**src/rtl/i2c_slave_bus_detect_block_pkg.sv**
```systemverilog
// Shared definitions for the I2C slave bus detector: FSM state encoding,
// byte width and the default glitch-filter length.
package i2c_slave_bus_detect_block_pkg;

    typedef enum logic [1:0] {
        ST_IDLE = 2'd0,
        ST_RECV = 2'd1,
        ST_ACK  = 2'd2
    } detect_state_t;

    localparam logic [3:0] I2C_BYTE_BITS      = 4'd8;
    localparam int unsigned DEFAULT_FILTER_LEN = 3;

endpackage

```
**src/rtl/i2c_slave_bus_detect_block_line_filter.sv**
```systemverilog
// Conditions one raw bus line: 2-flop synchroniser followed by a 4-bit
// persistence counter. The filtered value only follows the synchronised
// value after it has differed for FILTER_LEN consecutive clocks.
// Ports:
//   clk       core clock, rising edge
//   rst       synchronous active-high reset (line resets to idle-high)
//   line_raw  asynchronous pad input
//   line_filt filtered, registered line value
module i2c_slave_bus_detect_block_line_filter
    import i2c_slave_bus_detect_block_pkg::*;
#(
    parameter int unsigned FILTER_LEN = DEFAULT_FILTER_LEN
) (
    input  logic clk,
    input  logic rst,
    input  logic line_raw,
    output logic line_filt
);

    // Toggle happens on the clock where the counter would reach FILTER_LEN,
    // so total raw-to-filtered latency is 2 + FILTER_LEN clocks.
    localparam logic [3:0] CNT_LAST = 4'(FILTER_LEN - 1);

    logic       sync1_r;
    logic       sync2_r;
    logic       filt_r;
    logic [3:0] cnt_r;
    logic       filt_n_s;
    logic [3:0] cnt_n_s;

    // Persistence counter next-state
    always_comb begin
        filt_n_s = filt_r;
        cnt_n_s  = 4'd0;
        if (sync2_r != filt_r) begin
            if (cnt_r == CNT_LAST) begin
                filt_n_s = ~filt_r;
                cnt_n_s  = 4'd0;
            end else begin
                filt_n_s = filt_r;
                cnt_n_s  = cnt_r + 4'd1;
            end
        end else begin
            filt_n_s = filt_r;
            cnt_n_s  = 4'd0;
        end
    end

    // Synchroniser, filter counter and filtered value registers
    always_ff @(posedge clk) begin
        if (rst) begin
            sync1_r <= 1'b1;
            sync2_r <= 1'b1;
            filt_r  <= 1'b1;
            cnt_r   <= 4'd0;
        end else begin
            sync1_r <= line_raw;
            sync2_r <= sync1_r;
            filt_r  <= filt_n_s;
            cnt_r   <= cnt_n_s;
        end
    end

    assign line_filt = filt_r;

endmodule

```
**src/rtl/i2c_slave_bus_detect_block.sv**
```systemverilog
// I2C slave bus detector: filters SCL/SDA, reports SCL edges and
// START/STOP conditions, shifts in bytes MSB-first and flags the ACK clock.
// Ports:
//   i2c_core_clock_i  core clock          reset_bit_i  sync active-high reset
//   enable_i          detector enable     scl_i/sda_i  raw pad lines
//   scl_o/sda_o       filtered lines      scl_rise_o/scl_fall_o  SCL edge pulses
//   start_o/stop_o    bus condition pulses bus_busy_o  START..STOP window
//   rx_data_o         last complete byte  rx_valid_o   byte-complete pulse
//   bit_count_o       bits of current byte ack_phase_o 9th clock flag
module i2c_slave_bus_detect_block
    import i2c_slave_bus_detect_block_pkg::*;
#(
    parameter int unsigned FILTER_LEN = DEFAULT_FILTER_LEN
) (
    input  logic       i2c_core_clock_i,
    input  logic       reset_bit_i,
    input  logic       enable_i,
    input  logic       scl_i,
    input  logic       sda_i,
    output logic       scl_o,
    output logic       sda_o,
    output logic       scl_rise_o,
    output logic       scl_fall_o,
    output logic       start_o,
    output logic       stop_o,
    output logic       bus_busy_o,
    output logic [7:0] rx_data_o,
    output logic       rx_valid_o,
    output logic [3:0] bit_count_o,
    output logic       ack_phase_o
);

    logic          scl_f_s;
    logic          sda_f_s;
    logic          scl_d_r;
    logic          sda_d_r;
    logic          rise_s;
    logic          fall_s;
    logic          start_s;
    logic          stop_s;

    detect_state_t state_r,   state_n_s;
    logic          busy_r,    busy_n_s;
    logic [3:0]    cnt_r,     cnt_n_s;
    logic [7:0]    shift_r,   shift_n_s;
    logic [7:0]    rx_data_r, rx_data_n_s;
    logic          valid_r,   valid_n_s;
    logic          ack_r,     ack_n_s;

    i2c_slave_bus_detect_block_line_filter #(.FILTER_LEN(FILTER_LEN)) u_scl_filter (
        .clk       (i2c_core_clock_i),
        .rst       (reset_bit_i),
        .line_raw  (scl_i),
        .line_filt (scl_f_s)
    );

    i2c_slave_bus_detect_block_line_filter #(.FILTER_LEN(FILTER_LEN)) u_sda_filter (
        .clk       (i2c_core_clock_i),
        .rst       (reset_bit_i),
        .line_raw  (sda_i),
        .line_filt (sda_f_s)
    );

    // Edge/condition detection needs both SCL samples high, so an SDA change
    // coincident with an SCL edge never reads as START or STOP.
    assign rise_s  = enable_i &  scl_f_s & ~scl_d_r;
    assign fall_s  = enable_i & ~scl_f_s &  scl_d_r;
    assign start_s = enable_i &  sda_d_r & ~sda_f_s & scl_f_s & scl_d_r;
    assign stop_s  = enable_i & ~sda_d_r &  sda_f_s & scl_f_s & scl_d_r;

    // FSM next-state, shift register and byte-complete logic
    always_comb begin
        state_n_s   = state_r;
        busy_n_s    = busy_r;
        cnt_n_s     = cnt_r;
        shift_n_s   = shift_r;
        rx_data_n_s = rx_data_r;
        valid_n_s   = 1'b0;
        ack_n_s     = ack_r;
        if (!enable_i) begin
            state_n_s = ST_IDLE;
            busy_n_s  = 1'b0;
            cnt_n_s   = 4'd0;
            ack_n_s   = 1'b0;
        end else if (start_s) begin
            // Also covers repeated START mid-byte or mid-ACK
            state_n_s = ST_RECV;
            busy_n_s  = 1'b1;
            cnt_n_s   = 4'd0;
            shift_n_s = 8'h00;
            ack_n_s   = 1'b0;
        end else if (stop_s) begin
            state_n_s = ST_IDLE;
            busy_n_s  = 1'b0;
            cnt_n_s   = 4'd0;
            ack_n_s   = 1'b0;
        end else begin
            case (state_r)
                ST_IDLE: begin
                    state_n_s = ST_IDLE;
                end
                ST_RECV: begin
                    if (rise_s && (cnt_r < I2C_BYTE_BITS)) begin
                        shift_n_s = {shift_r[6:0], sda_f_s};
                        cnt_n_s   = cnt_r + 4'd1;
                        if (cnt_r == (I2C_BYTE_BITS - 4'd1)) begin
                            rx_data_n_s = {shift_r[6:0], sda_f_s};
                            valid_n_s   = 1'b1;
                        end else begin
                            valid_n_s   = 1'b0;
                        end
                    end else if (fall_s && (cnt_r == I2C_BYTE_BITS)) begin
                        state_n_s = ST_ACK;
                        ack_n_s   = 1'b1;
                    end else begin
                        state_n_s = ST_RECV;
                    end
                end
                ST_ACK: begin
                    if (fall_s) begin
                        state_n_s = ST_RECV;
                        ack_n_s   = 1'b0;
                        cnt_n_s   = 4'd0;
                    end else begin
                        state_n_s = ST_ACK;
                    end
                end
                default: begin
                    state_n_s = ST_IDLE;
                    busy_n_s  = 1'b0;
                    cnt_n_s   = 4'd0;
                    ack_n_s   = 1'b0;
                end
            endcase
        end
    end

    // State, datapath and delayed-line registers
    always_ff @(posedge i2c_core_clock_i) begin
        if (reset_bit_i) begin
            scl_d_r   <= 1'b1;
            sda_d_r   <= 1'b1;
            state_r   <= ST_IDLE;
            busy_r    <= 1'b0;
            cnt_r     <= 4'd0;
            shift_r   <= 8'h00;
            rx_data_r <= 8'h00;
            valid_r   <= 1'b0;
            ack_r     <= 1'b0;
        end else begin
            scl_d_r   <= scl_f_s;
            sda_d_r   <= sda_f_s;
            state_r   <= state_n_s;
            busy_r    <= busy_n_s;
            cnt_r     <= cnt_n_s;
            shift_r   <= shift_n_s;
            rx_data_r <= rx_data_n_s;
            valid_r   <= valid_n_s;
            ack_r     <= ack_n_s;
        end
    end

    assign scl_o       = scl_f_s;
    assign sda_o       = sda_f_s;
    assign scl_rise_o  = rise_s;
    assign scl_fall_o  = fall_s;
    assign start_o     = start_s;
    assign stop_o      = stop_s;
    assign bus_busy_o  = busy_r;
    assign rx_data_o   = rx_data_r;
    assign rx_valid_o  = valid_r & enable_i;
    assign bit_count_o = cnt_r;
    assign ack_phase_o = ack_r;

endmodule

```
**config.mk**
```make
export PLATFORM = asap7
export DESIGN_NAME = i2c_slave_bus_detect_block
export DESIGN_NICKNAME = d
export VERILOG_FILES = /design/src/rtl/i2c_slave_bus_detect_block_pkg.sv /design/src/rtl/i2c_slave_bus_detect_block_line_filter.sv /design/src/rtl/i2c_slave_bus_detect_block.sv
export SDC_FILE = /design/constraint.sdc
export NUM_CORES = 1
export LEC_CHECK = 0
export BUFFER_PORTS_ARGS = -buffer_cell BUFx2_ASAP7_75t_R
export CAP_MARGIN = 20
export CORE_ASPECT_RATIO = 0.8
export CORE_MARGIN = 1
export CORE_UTILIZATION = 35
export CORNER = BC
export DETAILED_ROUTE_END_ITERATION = 10
export PLACE_DENSITY_LB_ADDON = 0.15
export SLEW_MARGIN = 10
export SYNTH_ARGS = -nofsm -noshare
export SYNTH_HDL_FRONTEND = slang
export SYNTH_SLANG_ARGS = --single-unit
```
**constraint.sdc**
```tcl
# times in ps, capacitances in fF
create_clock -name i2c_core_clock_i -period 163 [get_ports i2c_core_clock_i]
set_input_delay 24.45 -clock i2c_core_clock_i [delete_from_list [all_inputs] [get_ports i2c_core_clock_i]]
set_output_delay 24.45 -clock i2c_core_clock_i [all_outputs]
set_load 2 [all_outputs]
```
* After elaboration in Yosys (flattened, before gate mapping) *
Cells that the tools add are included.

word-level totals
  word-level logic and storage cells = 100
  output and inout bits = 21
  bits in registers = 40
  input port bits = 5

operators by class
  mux-type cells = 21
  reduce and logical (&&, ||, !) cells = 17
  equal/unequal tests = 15
  add/subtract/negate cells = 3
  bitwise gates (word level) = 25
  order comparisons = 1

operators by type and width
  operator                                                                  number
  7-bit two-way mux                                                         4
  1-bit AND                                                                 13
  4-bit by 1-bit adder with 4-bit output (second input constant)            3
  1-bit NOT                                                                 12
  4-bit case mux with 3 select lines                                        1
  2-bit inequality test (second input constant)                             5
  1-bit two-way mux                                                         9
  3-bit OR reduction                                                        3
  4-bit by 2-bit == test with 1-bit output (second input constant)          2
  4-bit two-way mux                                                         2
  4-bit AND reduction                                                       2
  2-bit two-way mux                                                         3
  6-bit AND reduction                                                       1
  6-bit OR reduction                                                        1
  4-bit by 3-bit == test with 1-bit output (second input constant)          1
  4-bit == test (second input constant)                                     1
  4-bit less-than comparator (second input constant)                        1
  4-bit inequality test (second input constant)                             1
  2-bit case mux with 2 select lines                                        1
  2-bit AND reduction                                                       2
  2-bit nonzero test                                                        2
  4-bit OR reduction                                                        1
  3-bit by 1-bit inequality test with 1-bit output (second input constant)  1
  1-bit case mux with 3 select lines                                        1
  7 further kinds                                                           9

* Depth between registers and ports, before layout *
  word-level depth = 9
  mapped depth = 6
  gate-level depth less buffers = 5

* Hierarchy *
Synthesis repeated with hierarchy kept, for this count alone.

second synthesis, totals
  cell total of the unflattened synthesis = 199
  area, all modules = 26.958 sq um

modules (own cells, without submodules)
  module                                  cells each  instances  seq. area each (sq um)  area an instance (sq um)
  i2c_slave_bus_detect_block              141         1          7.582                   18.590
  i2c_slave_bus_detect_block_line_filter  29          2          2.041                   4.184

* Worst setup path after synthesis *
Ideal clock, no wire load.

  path kind = register -> register
  start point = register scl_d_r
  end point = register cnt_r[3], in the netlist bit_count_o[3]
  path slack = -4.5 ps
  arrival = 152.4 ps
  library setup time = 15.0 ps
  path buffers = 1
  required time = 148.0 ps
  stages on the path, launching flop included = 7
  clock period less this slack = 167.5 ps
  cell sequence = DFFHQNx1 -> INVx1 -> OR3x2 -> INVx4 -> BUFx6f -> AND3x1 -> OA21x2

between the ends
  cells in the longest elaborated chain, start to end = 5
  elaborated cells on any way between the ends = 10
  those cells by class = 2 x eq/ne; 5 x bitwise; 3 x reduce/logical

RTL lines
  element                                 line                               text
  from (decl)                             i2c_slave_bus_detect_block.sv:35   logic scl_d_r;
  from (signal assigned)                  i2c_slave_bus_detect_block.sv:151  scl_d_r <= scl_f_s;
  1-bit NOT                               i2c_slave_bus_detect_block.sv:66   assign rise_s = enable_i & scl_f_s & ~scl_d_r;
  1-bit AND                               i2c_slave_bus_detect_block.sv:66
  1-bit logical AND                       i2c_slave_bus_detect_block.sv:103  if (rise_s && (cnt_r < I2C_BYTE_BITS)) begin
  2-bit inequality test (no source line)  n/a
  3-bit AND reduction (no source line)    n/a
  to (signal assigned)                    i2c_slave_bus_detect_block.sv:155  cnt_r <= cnt_n_s;
  to (decl)                               i2c_slave_bus_detect_block.sv:44   logic [3:0] cnt_r, cnt_n_s;

Parallel ways exist; a longest one is shown, timed or not.
A chain may end at the register's enable or synchronous reset.

* Final worst setup path *
  start point = register u_scl_filter.filt_r, in the netlist u_scl_filter.line_filt
  end point = output stop_o

between the ends
  cells in the longest elaborated chain, start to end = 2

RTL lines
  element                  line                                          text
  from (decl)              i2c_slave_bus_detect_block_line_filter.sv:26  logic filt_r;
  from (signal assigned)   i2c_slave_bus_detect_block_line_filter.sv:59  filt_r <= filt_n_s;
  1-bit AND (2 in series)  i2c_slave_bus_detect_block.sv:69              assign stop_s = enable_i & ~sda_d_r & sda_f_s & scl_f_s & scl_d_r;
  to (decl)                i2c_slave_bus_detect_block.sv:25              output logic stop_o,

Every way passes these cells.

==> summary.txt <==
Status
  – Outcome: finished with violations
  – Failing checks: negative setup slack

Drt
  – Final wirelength: just over 500 microns
  – Antenna Nets Post-Route: 0
  – DRC: 0
  – Drt pass-1 iters: 2
  – Via Count: 1852
  – DRT iter0 DRCs: 31
  – DR WL/cell: ~1.6 microns
  – DR vias/cell: 5.97

Place
  – Placed Area: ~31 sq um
  – GP Congestion: 0.503
  – I/O Buffers: 25
  – Dpl ws: -0.651 ps
  – Hpwl dp: roughly 350 microns
  – Dpl cells: 291

Finish
  – Fraction of layout cells with a size suffix above 1: ~46%
  – Fin cells: slightly above 300
  – Sequential cell area: about 12 sq um
  – # diodes: 0
  – Net count, final: between 200 and 300
  – Design Area, Final: around 33 sq um
  – Area of the multi-input gates: between 10 and 15 sq um
  – Filler Cells Inserted: 397
  – Area growth syn-to-layout: 23.4%

Critical path
  – FF-to-FF Start: scl_d_r$_SDFF_PP1_
  – Required @ worst endpoint: approximately 140 ps
  – Crit path largest cell delay: between 50 and 60 ps
  – Reg2Reg Setup Slack: -10 ps
  – Critical Path AT: approximately 160 ps
  – Critical Path Slowest Stage Cell: DFFHQNx1
  – Cells along the critical path: BUFx6f -> OR5x1 -> INVx1 -> BUFx3
  – Startpoint types: flop
  – R2r endpoint: rx_data_o[2]$_SDFFE_PP0P_
  – Critical path endpoint category: output pin
  – Reg2Reg Depth: 6
  – CP Max Fanout: 4
  – Critical path type: flop to output pin

GRT
  – Congestion Overflow GR: 0
  – Vias in the first global route: ~1800
  – First-pass GRT wire length: between 800 and 900 microns
  – Largest net degree at the start of global routing: 18
  – Total Routing Usage GR: around 5.6%

STA
  – Unrepaired setup endpoints after global routing: yes
  – Clk_skew: between 4 and 5 ps
  – Fin. max-slew vios: 0
  – Tmin final: 185 ps
  – Hold WS: 7.43 ps
  – Relative slew slack: between 80% and 90%
  – Final period utilization: 114%
  – Hold Fails Final Rpt: 0
  – Final worst slack: -22.3 ps
  – Slew @ Worst Pin: approximately 50 ps
  – F_max: 5.40 GHz
  – Final setup viols: 14

Power
  – Pint: 0.474 mW
  – Static leakage: around 23 nW
  – Peak VDD IR: 5.27 mV
  – Sequential Power Share: approximately three fifths
  – Pwr dens: about 19000 mW/mm^2
  – Clk pwr share: between 30 and 40%
  – Logic gate share of total power: about 3.5%
  – Switch share: between 20% and 30%
  – Switching power of the nets: between 0.1 and 0.15 mW

Synthesis
  – Synth warn: 1
  – Adder-cell area share of the yosys netlist: 0%
  – Area contributors post-synth: DFFHQNx1 43%, AOI211x1 5.8%, INVx1 5.4%, OA21x2 4.9%, AND3x1 4.9%
  – Area leader, netlist: DFFHQNx1
  – Sequential cell area fraction in the yosys report: approximately 43%
  – Syn nets: just over 200
  – Synthesized area: between 20 and 30 sq um
  – Xor and xnor area share after synthesis: 3.57%
  – Post-synthesis simple-gate area fraction: a little under a quarter
  – FF+latch count, synth: 40
  – Combinational family with the most area after synthesis: simple AND/OR/NAND/NOR gates
  – Synthesized instance count: between 200 and 250
  – Area fraction in compound gates after synthesis: 19.4%
  – Post-synth cell types: 32
  – Mapped Avg Cell Area: 0.134 sq um
  – Post-synth top area share: a little over two fifths

Die
  – Core area: approximately 74 sq um
  – DIE AREA: between 100 and 150 sq um
  – Die width: between 10 and 15 microns
  – IO Count: 26
  – Die H: 9.85 microns
  – # rows: 28
  – Starting Density: a little over a third

Clock network
  – Clock Tree Buf Depth: 2
  – H-tree Lvls: 2
  – CTS buffer count: 5
  – CTS tree: built
  – TritonCTS Sinks: 40
  – Clock-pin transition on the worst setup and hold timing paths: about 30 ps
  – CTS Root Cell: BUFx2
  – Worst skew pair latency: ~40 ps

Hold path
  – Worst hold path startpoint: sda_i
  – Min-Delay Path Depth: 3
  – HP Class: input port to flop
  – Endpoint, Worst Hold: u_sda_filter.sync1_r$_SDFF_PP1_

Flow run
  – Max Cap Viol: 0
==> flip-flops by register name (all words and copies together), names as in the netlist <==
| signal | count |
|---|---|
| u_scl_filter.sync2_r | 1 |
| bit_count_o | 4 |
| u_sda_filter.cnt_r | 4 |
| state_r | 2 |
| u_scl_filter.line_filt | 1 |
| u_sda_filter.sync2_r | 1 |
| u_scl_filter.cnt_r | 4 |
| valid_r | 1 |
| u_sda_filter.line_filt | 1 |
| ack_phase_o | 1 |
| scl_d_r | 1 |
| rx_data_o | 8 |
| sda_d_r | 1 |
| bus_busy_o | 1 |
| shift_r | 7 |
| u_scl_filter.sync1_r | 1 |
| u_sda_filter.sync1_r | 1 |
==> per-layer routing <==
layer	share of wire (%)	vias up	routed length [microns]	track usage, %
M3	41	65	210	9.18
M1	-	791	-	-
M7	0	-	0	0
M5	2.4	0	12	1.50
M4	7.3	16	37	2.38
M6	0	0	0	0
M2	49	980	247	14.5
==> cell usage after synthesis <==
cell type / count
AND2x2: 9
AND3x1: 15
AND3x2: 1
AND4x1: 10
AND5x1: 2
AO21x1: 5
AO221x1: 1
AO32x1: 3
AOI211x1: 9
AOI21x1: 1
BUFx12f: 1
BUFx2: 4
BUFx6f: 3
DFFHQNx1: 40
INVx1: 33
INVx2: 5
INVx3: 1
INVx4: 1
NAND2x1: 8
NOR2x1: 7
NOR3x1: 1
OA211x2: 9
OA21x2: 13
OA221x2: 1
OR2x2: 3
OR3x1: 3
OR3x2: 1
OR4x1: 3
OR5x1: 2
OR5x2: 1
XNOR2x2: 2
XOR2x2: 4
==> critical path, delay by kind of cell (launching register included) <==
kind	cells	cell delay [ps]
flip-flops	1	50
AND/OR/NAND/NOR	1	29
buffers and inverters	3	41
==> layout by cell type (no fill, tap or decap), types with 9 or more instances in the layout <==
cell      count
AND2x2        9
AND4x1       10
OA211x2       9
INVx1        33
BUFx2        28
AOI211x1      9
DFFHQNx1     37
BUFx3        22
AND3x1       15
OA21x2       13
==> cell type report <==
cell class / instances / share of cell area, %
multi-input combinational: 114 / 38.0
tap: 56 / 4.91
sequential: 40 / 35.2
clock buffer: 7 / 2.02
inverter: 40 / 5.74
timing repair inverter: 1 / 0.219
clock inverter: 1 / 0.219
timing repair buffer: 51 / 13.7
==> power groups by stage <==
stage | clock network, mW | logic (mW) | registers (mW)
finish | 0.223 | 0.0218 | 0.371
CTS | 0.229 | 0.0215 | 0.371
detailed placement | 0 | 0.0201 | 0.386
floorplan | 0 | 0.0134 | 0.385
global placement | 0 | 0.0201 | 0.386
global route | 0.237 | 0.0229 | 0.371
==> logic make-up after synthesis <==
logic type	count (synthesis)
simple gates	66
compound gates	42
flops	40
buf+inv	48
xor+xnor	6
==> metrics by stage <==
stage | TNS (ps) | power [mW] | utilization [%]
2_1_floorplan | -1.91 | 0.399 | -
3_3_place_gp | 0 | 0.406 | 42.1
3_5_place_dp | -0.651 | 0.406 | 42.1
4_1_cts | -138 | 0.621 | 44.7
5_1_grt | -206 | 0.631 | 45.0
6_report | -135 | 0.616 | 45.0
==> how the worst max path moves through the flow <==
stage	end	cells past startpoint	startpoint
after CTS	stop_o	4	u_scl_filter.line_filt$_SDFFE_PP1P_
after floorplan	bit_count_o[3]$_SDFFE_PP0P_	6	scl_d_r$_SDFF_PP1_
final	stop_o	4	u_scl_filter.line_filt$_SDFFE_PP1P_
after global placement	bit_count_o[0]$_SDFFE_PP0P_	4	u_scl_filter.line_filt$_SDFFE_PP1P_
after detailed placement	bit_count_o[0]$_SDFFE_PP0P_	4	u_scl_filter.line_filt$_SDFFE_PP1P_
after global routing	stop_o	4	u_scl_filter.line_filt$_SDFFE_PP1P_
==> what timing repair did <==
item | in CTS | in global routing
gates cloned | 1 | 0
endpoints found under the setup margin | 4 | 19
setup buffers | 9 | 2
pin swaps | 11 | 5
hold buffers | 2 | 0
resized for setup | 10 | 8
hold endpoints to repair | 2 | 0
Note: power is estimated with default switching activity, not from simulation.
